===== src/rtl/hazard_sequencer.sv =====
// Pipeline hazard sequencer: load-use stall insertion, branch/jump squash and
// saturating stall/flush performance counters for the IF/ID and ID/EX registers.
module hazard_sequencer #(
  parameter int unsigned LU_STALL_CYCLES = 1,
  parameter int unsigned CNT_W           = 32
) (
  input  logic             clk,
  input  logic             reset,
  input  logic [4:0]       ID_rs,
  input  logic [4:0]       ID_rt,
  input  logic             ID_UseRs,
  input  logic             ID_UseRt,
  input  logic             ID_Jump,
  input  logic             EX_MemtoReg,
  input  logic             EX_RegWr,
  input  logic [4:0]       EX_wr_reg,
  input  logic             EX_BranchTaken,
  input  logic             cnt_clr,
  output logic             PC_write,
  output logic             IF_ID_write,
  output logic             IF_ID_flush,
  output logic             ID_EX_flush,
  output logic [CNT_W-1:0] stall_cnt,
  output logic [CNT_W-1:0] flush_cnt,
  output logic             seq_state
);

  typedef enum logic {
    RUN      = 1'b0,
    LU_STALL = 1'b1
  } state_t;

  localparam logic [1:0] LU_RELOAD = 2'(LU_STALL_CYCLES - 1);

  state_t           state, state_nxt;
  logic [1:0]       down_cnt, down_cnt_nxt;
  logic             load_use;
  logic             stall_inc, flush_inc;
  logic [CNT_W-1:0] stall_cnt_q, flush_cnt_q;

  // $zero is never a real dependency, so a zero destination cannot stall.
  assign load_use = EX_MemtoReg && EX_RegWr && (EX_wr_reg != 5'd0) &&
                    ((ID_UseRs && (ID_rs == EX_wr_reg)) ||
                     (ID_UseRt && (ID_rt == EX_wr_reg)));

  // NOTE: every output of this block gets a default first so no path infers a latch.
  always_comb begin
    PC_write     = 1'b1;
    IF_ID_write  = 1'b1;
    IF_ID_flush  = 1'b0;
    ID_EX_flush  = 1'b0;
    state_nxt    = state;
    down_cnt_nxt = down_cnt;
    stall_inc    = 1'b0;
    flush_inc    = 1'b0;

    if (!reset) begin
      PC_write     = 1'b0;
      IF_ID_write  = 1'b0;
      IF_ID_flush  = 1'b1;
      ID_EX_flush  = 1'b1;
      state_nxt    = RUN;
      down_cnt_nxt = 2'd0;
    end else if (EX_BranchTaken) begin
      // The ID instruction is wrong-path, so the squash beats any stall or jump.
      IF_ID_flush  = 1'b1;
      ID_EX_flush  = 1'b1;
      flush_inc    = 1'b1;
      state_nxt    = RUN;
      down_cnt_nxt = 2'd0;
    end else begin
      unique case (state)
        RUN: begin
          if (load_use) begin
            PC_write    = 1'b0;
            IF_ID_write = 1'b0;
            ID_EX_flush = 1'b1;
            stall_inc   = 1'b1;
            if (LU_STALL_CYCLES > 1) begin
              state_nxt    = LU_STALL;
              down_cnt_nxt = LU_RELOAD;
            end
          end else if (ID_Jump) begin
            IF_ID_flush = 1'b1;
            flush_inc   = 1'b1;
          end
        end
        LU_STALL: begin
          PC_write     = 1'b0;
          IF_ID_write  = 1'b0;
          ID_EX_flush  = 1'b1;
          stall_inc    = 1'b1;
          down_cnt_nxt = down_cnt - 2'd1;
          if (down_cnt == 2'd1) state_nxt = RUN;
        end
        default: state_nxt = RUN;
      endcase
    end
  end

  // NOTE: sequential state uses non-blocking assignments only, so all registers
  // sample the same pre-edge values regardless of statement order.
  always_ff @(posedge clk) begin
    if (!reset) begin
      state    <= RUN;
      down_cnt <= 2'd0;
    end else begin
      state    <= state_nxt;
      down_cnt <= down_cnt_nxt;
    end
  end

  // Counters hold at all-ones; a clear wins over a same-cycle increment.
  always_ff @(posedge clk) begin
    if (!reset || cnt_clr) begin
      stall_cnt_q <= '0;
      flush_cnt_q <= '0;
    end else begin
      if (stall_inc && (stall_cnt_q != '1)) stall_cnt_q <= stall_cnt_q + CNT_W'(1);
      if (flush_inc && (flush_cnt_q != '1)) flush_cnt_q <= flush_cnt_q + CNT_W'(1);
    end
  end

  assign stall_cnt = stall_cnt_q;
  assign flush_cnt = flush_cnt_q;
  assign seq_state = (state == LU_STALL);

endmodule


===== config.mk =====
export PLATFORM = asap7
export DESIGN_NAME = hazard_sequencer
export DESIGN_NICKNAME = d
export VERILOG_FILES = /design/src/rtl/hazard_sequencer.sv
export SDC_FILE = /design/constraint.sdc
export NUM_CORES = 1
export LEC_CHECK = 0
export BUFFER_PORTS_ARGS = -buffer_cell BUFx2_ASAP7_75t_R
export CORE_MARGIN = 1
export CORE_UTILIZATION = 49
export CORNER = TC
export DETAILED_ROUTE_END_ITERATION = 7
export GPL_ROUTABILITY_DRIVEN = 0
export PLACE_DENSITY = 0.77
export SETUP_SLACK_MARGIN = 20.0
export SLEW_MARGIN = 25
export SYNTH_ARGS = -nofsm -noshare
export SYNTH_HDL_FRONTEND = slang
export SYNTH_SLANG_ARGS = --single-unit

===== constraint.sdc =====
# times in ps, capacitances in fF
create_clock -name clk -period 370 [get_ports clk]
set_input_delay 37 -clock clk [delete_from_list [all_inputs] [get_ports clk]]
set_output_delay 37 -clock clk [all_outputs]
set_load 2 [all_outputs]

Word-level counts from Yosys, hierarchy flattened
Index checks and enable logic that the tools add are counted.
Widths: inputs -> output; s select.
- flip-flop bits (word level): 67
- input port bits: 24
- word-level logic and storage cells: 44
- add/sub/neg operators: 3
- multiplexer cells: 17
- reduce and logical (&&, ||, !) cells: 13
- bitwise gates (word level): 2
- eq/ne operators: 5
- operator list (cell ; count):
    $add 32x1->32 const B ; 2
    $ne 32x32->1 const B ; 2
    $mux 1 ; 15
    $eq 5x5->1 ; 2
    $logic_and 1x1->1 ; 7
    $reduce_bool 5->1 ; 1
    $pmux 1 s2 ; 2
    $reduce_or 3->1 ; 1
    $eq 2x1->1 const B ; 1
    $logic_or 1x1->1 ; 2
    $not 1->1 ; 2
    $reduce_or 2->1 ; 1
    $sub 2x1->2 const B ; 1
    $logic_not 1->1 ; 1

Longest topological paths before layout
Gate-level depths: netlist (run 1).
- depth in word-level cells: 9
- gate-level depth with buffers: 10

Worst setup path before layout (run 1)
OpenSTA, ideal clock, no wires.
- kind: register to register
- from: register stall_cnt_q[17], in the netlist stall_cnt[17]
- to: register stall_cnt_q[3], in the netlist stall_cnt[3]
- buffers on the path: 2
- stages on the path, launching flop included: 9
- period minus slack after synthesis: 364.0 ps
- path slack: 6.0 ps
- library setup time: 20.2 ps
- data required time: 349.8 ps
- arrival: 343.8 ps
- cell sequence: DFFHQNx1 -> OR4x1 -> OR4x1 -> OR5x1 -> NOR2x1 -> OR4x1 -> BUFx6f -> BUFx6f -> AND3x2
- cells in the longest elaborated chain, start to end: 2
- RTL lines (what ; RTL line ; source):
    start, declared ; 39 ; logic [CNT_W-1:0] stall_cnt_q, flush_cnt_q;
    start signal, assigned ; 119 ; if (stall_inc && (stall_cnt_q != '1)) stall_cnt_q <= stall_cnt_q + CNT_W'(1);
    $ne 32x32->1 ; 119 ;
    $logic_and 1x1->1 ; 119 ;
No other way between the ends.
A chain may end at the register's enable or synchronous reset.

Final worst setup path (run 1)
- from: register stall_cnt_q[27], in the netlist stall_cnt[27]
- to: register stall_cnt_q[5], in the netlist stall_cnt[5]
The elaborated chain is that of the path after synthesis.

==> results of run 1 <==
==> sequential cells by signal, indices dropped and copies added (netlist names) <==
| register | flops |
|---|---|
| flush_cnt | 32 |
| stall_cnt | 32 |
| seq_state | 1 |
| down_cnt | 2 |
==> final cells by class <==
| cell class | count | area (um^2) |
|---|---|---|
| clock buffers | 15 | 1.268 |
| flip-flops and latches | 67 | 19.54 |
| fillers | 580 | 37.46 |
| well taps | 74 | 2.158 |
| repair buffers | 141 | 11.02 |
| multi-input cells | 246 | 26.26 |
| clock inverters | 1 | 0.07290 |
| inverters | 71 | 3.106 |
==> power by group through the flow <==
| stage | clock (mW) | combinational, mW | sequential, mW |
|---|---|---|---|
| floorplan | 0 | 0.0189 | 0.223 |
| global placement | 0 | 0.0259 | 0.223 |
| detailed placement | 0 | 0.0262 | 0.223 |
| CTS | 0.126 | 0.0281 | 0.213 |
| global route | 0.133 | 0.0295 | 0.213 |
| finish | 0.124 | 0.0281 | 0.213 |
==> placed cells by master (no fill, tap or decap), drive strengths merged <==
cell / synthesis / final
AND2: 14 / 14
AND3: 30 / 30
AND4: 3 / 3
AO21: 3 / 3
AO221: 1 / 1
AO32: 1 / 1
AOI21: 8 / 8
AOI22: 2 / 2
BUF: 17 / 156
DFFHQN: 67 / 67
INV: 71 / 72
NAND2: 18 / 18
NAND3: 2 / 2
NOR2: 5 / 5
NOR3: 2 / 2
OA21: 3 / 3
OA211: 20 / 20
OAI21: 38 / 38
OR2: 14 / 14
OR3: 30 / 30
OR4: 20 / 20
OR5: 11 / 11
XNOR2: 20 / 20
XOR2: 1 / 1
==> synth_stat cells, drive strengths merged <==
cell type	count
DFFHQN	67
XNOR2	20
AOI21	8
NOR3	2
AO21	3
OR3	30
XOR2	1
AO221	1
OR4	20
NAND2	18
BUF	17
AO32	1
AND4	3
OAI21	38
NAND3	2
OR5	11
NOR2	5
AOI22	2
OA211	20
AND3	30
OR2	14
INV	71
OA21	3
AND2	14
==> kinds of logic after synthesis <==
family / Yosys count / synth area share (%)
simple gates: 149 / 27.85
xor+xnor: 21 / 6.672
buf+inv: 88 / 9.272
compound gates: 76 / 17.50
flops: 67 / 38.71
==> worst min-delay path, stage by stage <==
cell and delay, ps:
BUFx2_ASAP7_75t_R 13, INVx1_ASAP7_75t_R 11, AO32x1_ASAP7_75t_R 27
==> through the flow <==
| stage | power (mW) | std cells | hold slack [ps] |
|---|---|---|---|
| global route | 0.3756 | 615 | 5.107 |
| CTS | 0.3675 | 609 | 7.671 |
| finish | 0.3654 | 615 | 9.793 |
| global placement | 0.2485 | 587 | 57.55 |
| floorplan | 0.2417 | 401 | 49.06 |
| detailed placement | 0.2488 | 587 | 57.06 |
==> per-layer routing <==
layer  part of all wire [%]  GRT usage, %
M7                        0             0
M6                        0             0
M5                      3.6         3.029
M4                       10         3.628
M3                       49         17.33
M2                       37         17.34
==> path summary, 6_finish.rpt <==
path | from | endpoint | slack (ps) | cells past startpoint
max reg2reg | stall_cnt[27]$_SDFFE_PP0P_ | stall_cnt[5]$_SDFFE_PP0P_ | 21 | 8
min | cnt_clr | stall_cnt[31]$_SDFFE_PP0P_ | 10 | 3
min reg2reg | stall_cnt[13]$_SDFFE_PP0P_ | stall_cnt[13]$_SDFFE_PP0P_ | 56 | 1
max | stall_cnt[27]$_SDFFE_PP0P_ | stall_cnt[5]$_SDFFE_PP0P_ | 21 | 8
==> timing repair <==
item | in CTS | in global routing
setup buffers | 4 | 6
hold buffers | 2 | 0
endpoints found under the setup margin | 15 | 17
endpoints found under the hold margin | 1 | 0
pin swaps | 3 | 3
==> flow_metrics.py, run 1 <==
metrics = {
    "drt": {
        "routed_wire_length_per_instance_um": 1.667,
        "route.layer.m2.wl_um": 382,
        "detail_route.first_pass.iterations": 3,
        "vias_per_cell": 6.462,
        "post-route-drc-count": 0,
        "detailedRoute.firstIterationViolations": 100,
        "antenna_violating_nets_post_route": 0,
        "m3WireLength_um": 499,
        "dr_total_vias": 3974,
        "drt_wl_total_mm": 1.025,
        "dr_wl_m4_um": 106,
    },
    "critical_path": {
        "critPathArrivalTime_ps": 408,
        "crit_end_element": "flip-flop",
        "setup.worst_path.class": "reg2reg",
        "critical_path_required_ps": 429,
        "setup.worst_path.start_class": "flip-flop",
        "timing.critical_path.slowest_stage_cell": "OR5x1_ASAP7_75t_R",
        "cells_traversed_along_the_worst_timing_path": "OR3x2 > OR4x1 > OR5x1 > NOR2x1 > OR4x1 > BUFx3 > OAI21x1 > OA211x2",
        "timing.critical_path.buf_inv": 1,
        "critical_path.most_common_cell": "OR4x1_ASAP7_75t_R",
        "crit_fanout": 9,
        "crit_path_max_incr_delay_ps": 64,
        "worst_path_dominant_cell_family": "simple AND/OR/NAND/NOR gates",
    },
    "clock_tree": {
        "clk_pin_slew_worst_paths_ps": 32,
        "htreeDepth": 3,
        "ctsRootBufferMaster": "BUFx2_ASAP7_75t_R",
        "tritoncts_num_sinks": 67,
        "resized_after_cts": 0,
        "cts_tree": "built",
        "insertion_delay_ps": 63,
        "numCtsBuffers": 9,
        "clockBufferDepth": 2,
    },
    "floorplanning": {
        "total_die_area_um2": 147.6,
        "die_height_um": 12.15,
        "floorplan.io_pins": 93,
        "floorplan.die.width_um": 12.15,
        "std_cell_rows": 37,
        "start_util_pct": 50.04,
        "design.core.area_um2": 100.9,
    },
    "finish": {
        "drive_gt1_share_pct": 43.44,
        "n_antenna_cell": 0,
        "postLayoutCoreUtil_pct": 62.87,
        "area.growth.synth_to_final_pct": 25.65,
        "finish.net_count": 560,
        "final_design_area_no_fill_um2": 63.42,
    },
    "sta": {
        "worst_setup_slack_final_ps": 21.46,
        "timing.final.hold_violations": 0,
        "finalCriticalPeriod_ps": 348.5,
        "timing.slew.headroom_pct": 74.66,
        "finClkSkew_ps": 5.549,
        "final_max_slew_viol_count": 0,
        "finalCritPeriodShare_pct": 94.20,
        "max_clock_freq_ghz": 2.869,
        "final-setup-viol-count": 0,
        "worst_slew_pin_slew_ps": 81.10,
        "setup-tns-final_ps": 0,
        "rsz0062_at_grt": "true",
    },
    "run": {
        "cap_violations": 0,
    },
    "logic_synthesis": {
        "synth_fp_nets": 425,
        "post_synth_num_cell_types": 29,
        "synth_area_per_cell_um2": 0.1259,
        "yosys-top-cells-area": "DFFHQNx1_ASAP7_75t_R (39%), OAI21x1_ASAP7_75t_R (8.8%), XNOR2x2_ASAP7_75t_R (6.4%), INVx1_ASAP7_75t_R (6.2%), AND3x1_ASAP7_75t_R (4.9%)",
        "synth_sequential_area_ratio_pct": 38.71,
        "synthDominantAreaCellType": "DFFHQNx1_ASAP7_75t_R",
        "synth.top_cell.area_share_pct": 38.71,
        "synth_area_um2": 50.48,
        "synth-warning-count": 1,
        "netlist_instances": 401,
        "ys_seq_elements": 67,
    },
    "global_routing": {
        "remaining_global_route_overflow": 0,
        "global_route.usage.total_pct": 8.456,
        "largest_net_degree_at_the_start_of_global_routing": 24,
        "grt_pass1_wl_mm": 1.668,
        "grt_pass1_vias": 3802,
    },
    "pwr": {
        "pwr-share-clk_pct": 34.0,
        "intPower_mw": 0.2785,
        "worst_ir_drop_vdd_uv": 2170,
        "power.share.switching_pct": 23.75,
        "total_leakage_power_nw": 65.11,
        "total_switching_power_mw": 0.08677,
        "combPwrFrac_pct": 7.7,
        "p_per_area_mw_per_mm2": 5761,
        "power.share.sequential_pct": 58.3,
    },
    "hold_path": {
        "hold_class": "in2reg",
    },
    "placement": {
        "numPortBuffers": 92,
        "pre_cts_ws_ps": 14.01,
        "dp.final_hpwl_um": 808.7,
        "place_area_um2": 61.00,
    },
    "run_status": {
        "status": "completed",
    },
}
Note: power is estimated with default switching activity, not from simulation.
==> run 2: changes to the inputs <==
BUFFER_PORTS_ARGS = -buffer_cell BUFx3_ASAP7_75t_R   (was -buffer_cell BUFx2_ASAP7_75t_R)
==> run 2 against run 1 <==
  * Cell area increased by 2.9%
  * Largest cell class unchanged
  * Register-to-register slack better by 5 ps
  * Die area stayed put
  * Combinational power rose by 5%
  * Critical path type unchanged
  * Clock power about the same
  * Final cell count rose by 0.81%
  * Highest routed layer unchanged
  * Maximum frequency rose by 1.4%
  * Critical endpoint unchanged
  * Largest power group unchanged
  * Sequential cell count did not move
  * Clock-buffer cell count stayed put
  * Worst setup slack better by 5.0 ps
==> flow_metrics.py, run 2 (synthesis results as in run 1) <==
metrics = {
    "finish": {
        "area.growth.synth_to_final_pct": 29.29,
        "final_design_area_no_fill_um2": 65.26,
        "highest_count_cells_in_the_layout_ignoring_fill_and_taps": "BUFx3_ASAP7_75t_R (142), INVx1_ASAP7_75t_R (71), DFFHQNx1_ASAP7_75t_R (67)",
        "drive_gt1_share_pct": 43.96,
        "final_cell_count_no_fill": 620,
        "leading_cell_type_in_the_layout_fill_and_taps_excluded": "BUFx3_ASAP7_75t_R",
        "finish.net_count": 565,
        "n_antenna_cell": 0,
        "fillCellCount": 548,
    },
    "clock_tree": {
        "resized_after_cts": 0,
        "clockBufferDepth": 2,
        "numCtsBuffers": 9,
        "tritoncts_num_sinks": 67,
        "ctsRootBufferMaster": "BUFx2_ASAP7_75t_R",
        "insertion_delay_ps": 63,
        "htreeDepth": 3,
        "clk_pin_slew_worst_paths_ps": 30,
        "cts_tree": "built",
    },
    "critical_path": {
        "timing.critical_path.buf_inv": 1,
        "crit_end_element": "flip-flop",
        "critical_path_required_ps": 426,
        "timing.critical_path.slowest_stage_cell": "OR5x1_ASAP7_75t_R",
        "critPathArrivalTime_ps": 400,
        "setup.worst_path.class": "reg2reg",
        "setup.worst_path.start_class": "flip-flop",
        "worst_path_dominant_cell_family": "simple AND/OR/NAND/NOR gates",
        "crit_fanout": 9,
        "critical_path.most_common_cell": "OR4x1_ASAP7_75t_R",
        "crit_path_max_incr_delay_ps": 63,
        "cells_traversed_along_the_worst_timing_path": "OR3x2 > OR4x1 > OR5x1 > NOR2x1 > OR4x1 > BUFx3 > OAI21x1 > OA211x2",
    },
    "sta": {
        "finalCritPeriodShare_pct": 92.85,
        "timing.final.hold_violations": 0,
        "finClkSkew_ps": 6.674,
        "worst_slew_pin_slew_ps": 94.68,
        "rsz0062_at_grt": "true",
        "final_max_slew_viol_count": 0,
        "finalCriticalPeriod_ps": 343.6,
        "worst_setup_slack_final_ps": 26.44,
        "timing.slew.headroom_pct": 70.41,
        "setup-tns-final_ps": 0,
        "final-setup-viol-count": 0,
        "max_clock_freq_ghz": 2.911,
    },
    "placement": {
        "numPortBuffers": 92,
        "placed_cells": 589,
        "pre_cts_ws_ps": 11.87,
        "dp.final_hpwl_um": 791.3,
        "place_area_um2": 62.58,
    },
    "pwr": {
        "p_per_area_mw_per_mm2": 5617,
        "worst_ir_drop_vdd_uv": 2193,
        "total_leakage_power_nw": 71.74,
        "total_power_mw": 0.3665,
    },
    "floorplanning": {
        "start_util_pct": 50.04,
        "std_cell_rows": 37,
        "die_height_um": 12.15,
        "floorplan.die.width_um": 12.15,
        "total_die_area_um2": 147.6,
        "floorplan.io_pins": 93,
        "design.core.area_um2": 100.9,
    },
    "drt": {
        "dr_total_vias": 3966,
        "detail_route.first_pass.iterations": 3,
        "antenna_violating_nets_post_route": 0,
        "detailedRoute.firstIterationViolations": 124,
        "post-route-drc-count": 0,
        "vias_per_cell": 6.397,
        "drt_wl_total_um": 990,
        "routed_wire_length_per_instance_um": 1.597,
    },
    "hold_path": {
        "hold_class": "in2reg",
    },
    "global_routing": {
        "grt_pass1_wl_mm": 1.642,
        "remaining_global_route_overflow": 0,
        "largest_net_degree_at_the_start_of_global_routing": 36,
        "grt_pass1_vias": 3885,
        "global_route.usage.total_pct": 8.315,
    },
    "run": {
        "cap_violations": 0,
    },
    "run_status": {
        "status": "completed",
    },
}
==> run 2: layout make-up <==
| type | instances | area (um^2) | share of cell area, % |
|---|---|---|---|
| clock buffers | 15 | 1.268 | 1.944 |
| clock inverters | 1 | 0.07290 | 0.1117 |
| inverters | 71 | 3.106 | 4.759 |
| multi-input cells | 246 | 26.26 | 40.24 |
| flip-flops and latches | 67 | 19.54 | 29.94 |
| well taps | 74 | 2.158 | 3.307 |
| repair buffers | 146 | 12.86 | 19.71 |
==> run 2: path summary, 6_finish.rpt <==
| kind | end | slack [ps] | cells past startpoint | start |
|---|---|---|---|---|
| worst max-delay path | stall_cnt[5]$_SDFFE_PP0P_ | 26 | 8 | stall_cnt[27]$_SDFFE_PP0P_ |
| worst min-delay path | stall_cnt[31]$_SDFFE_PP0P_ | 6 | 3 | cnt_clr |
| worst max register to register | stall_cnt[5]$_SDFFE_PP0P_ | 26 | 8 | stall_cnt[27]$_SDFFE_PP0P_ |
| worst min register to register | stall_cnt[13]$_SDFFE_PP0P_ | 59 | 1 | stall_cnt[13]$_SDFFE_PP0P_ |
==> run 2: timing repair <==
item	CTS	global route
setup buffers	4	9
hold buffers	2	0
endpoints found under the setup margin	16	21
hold endpoints to repair	1	0
pin swaps	3	6
==> run 2: worst register-to-register path: cells and delay by family, from the launching register on <==
kind                   cells  stage delay, ps
and+or+nand+nor            5             201
buffers and inverters      1              31
AOI/OAI and AO/OA          2              48
DFF                        1              59
==> run 2: per-layer routing <==
metal / up-vias / track usage, % / wire (um)
M4: 47 / 4.085 / 104
M6: 0 / 0 / 0
M3: 216 / 16.98 / 488
M7: - / 0 / 0
M2: 2060 / 16.76 / 361
M1: 1643 / - / -
M5: 0 / 2.890 / 36
==> run 2: per-stage QoR <==
stage                     hold WS [ps]  utilization [%]
after CTS                        5.288            63.85
after global placement           57.80            62.03
after detailed placement         58.64            62.03
after global routing             1.708            64.69
after floorplan                  49.06                -
final                            6.311            64.69
==> run 2: report_power, final <==
part	switching (mW)	leakage, nW	total, mW	internal, mW
clock network	0.0722	1.41	0.124	0.0519
registers	0.000141	14.6	0.213	0.213
logic	0.0141	55.7	0.0294	0.0153
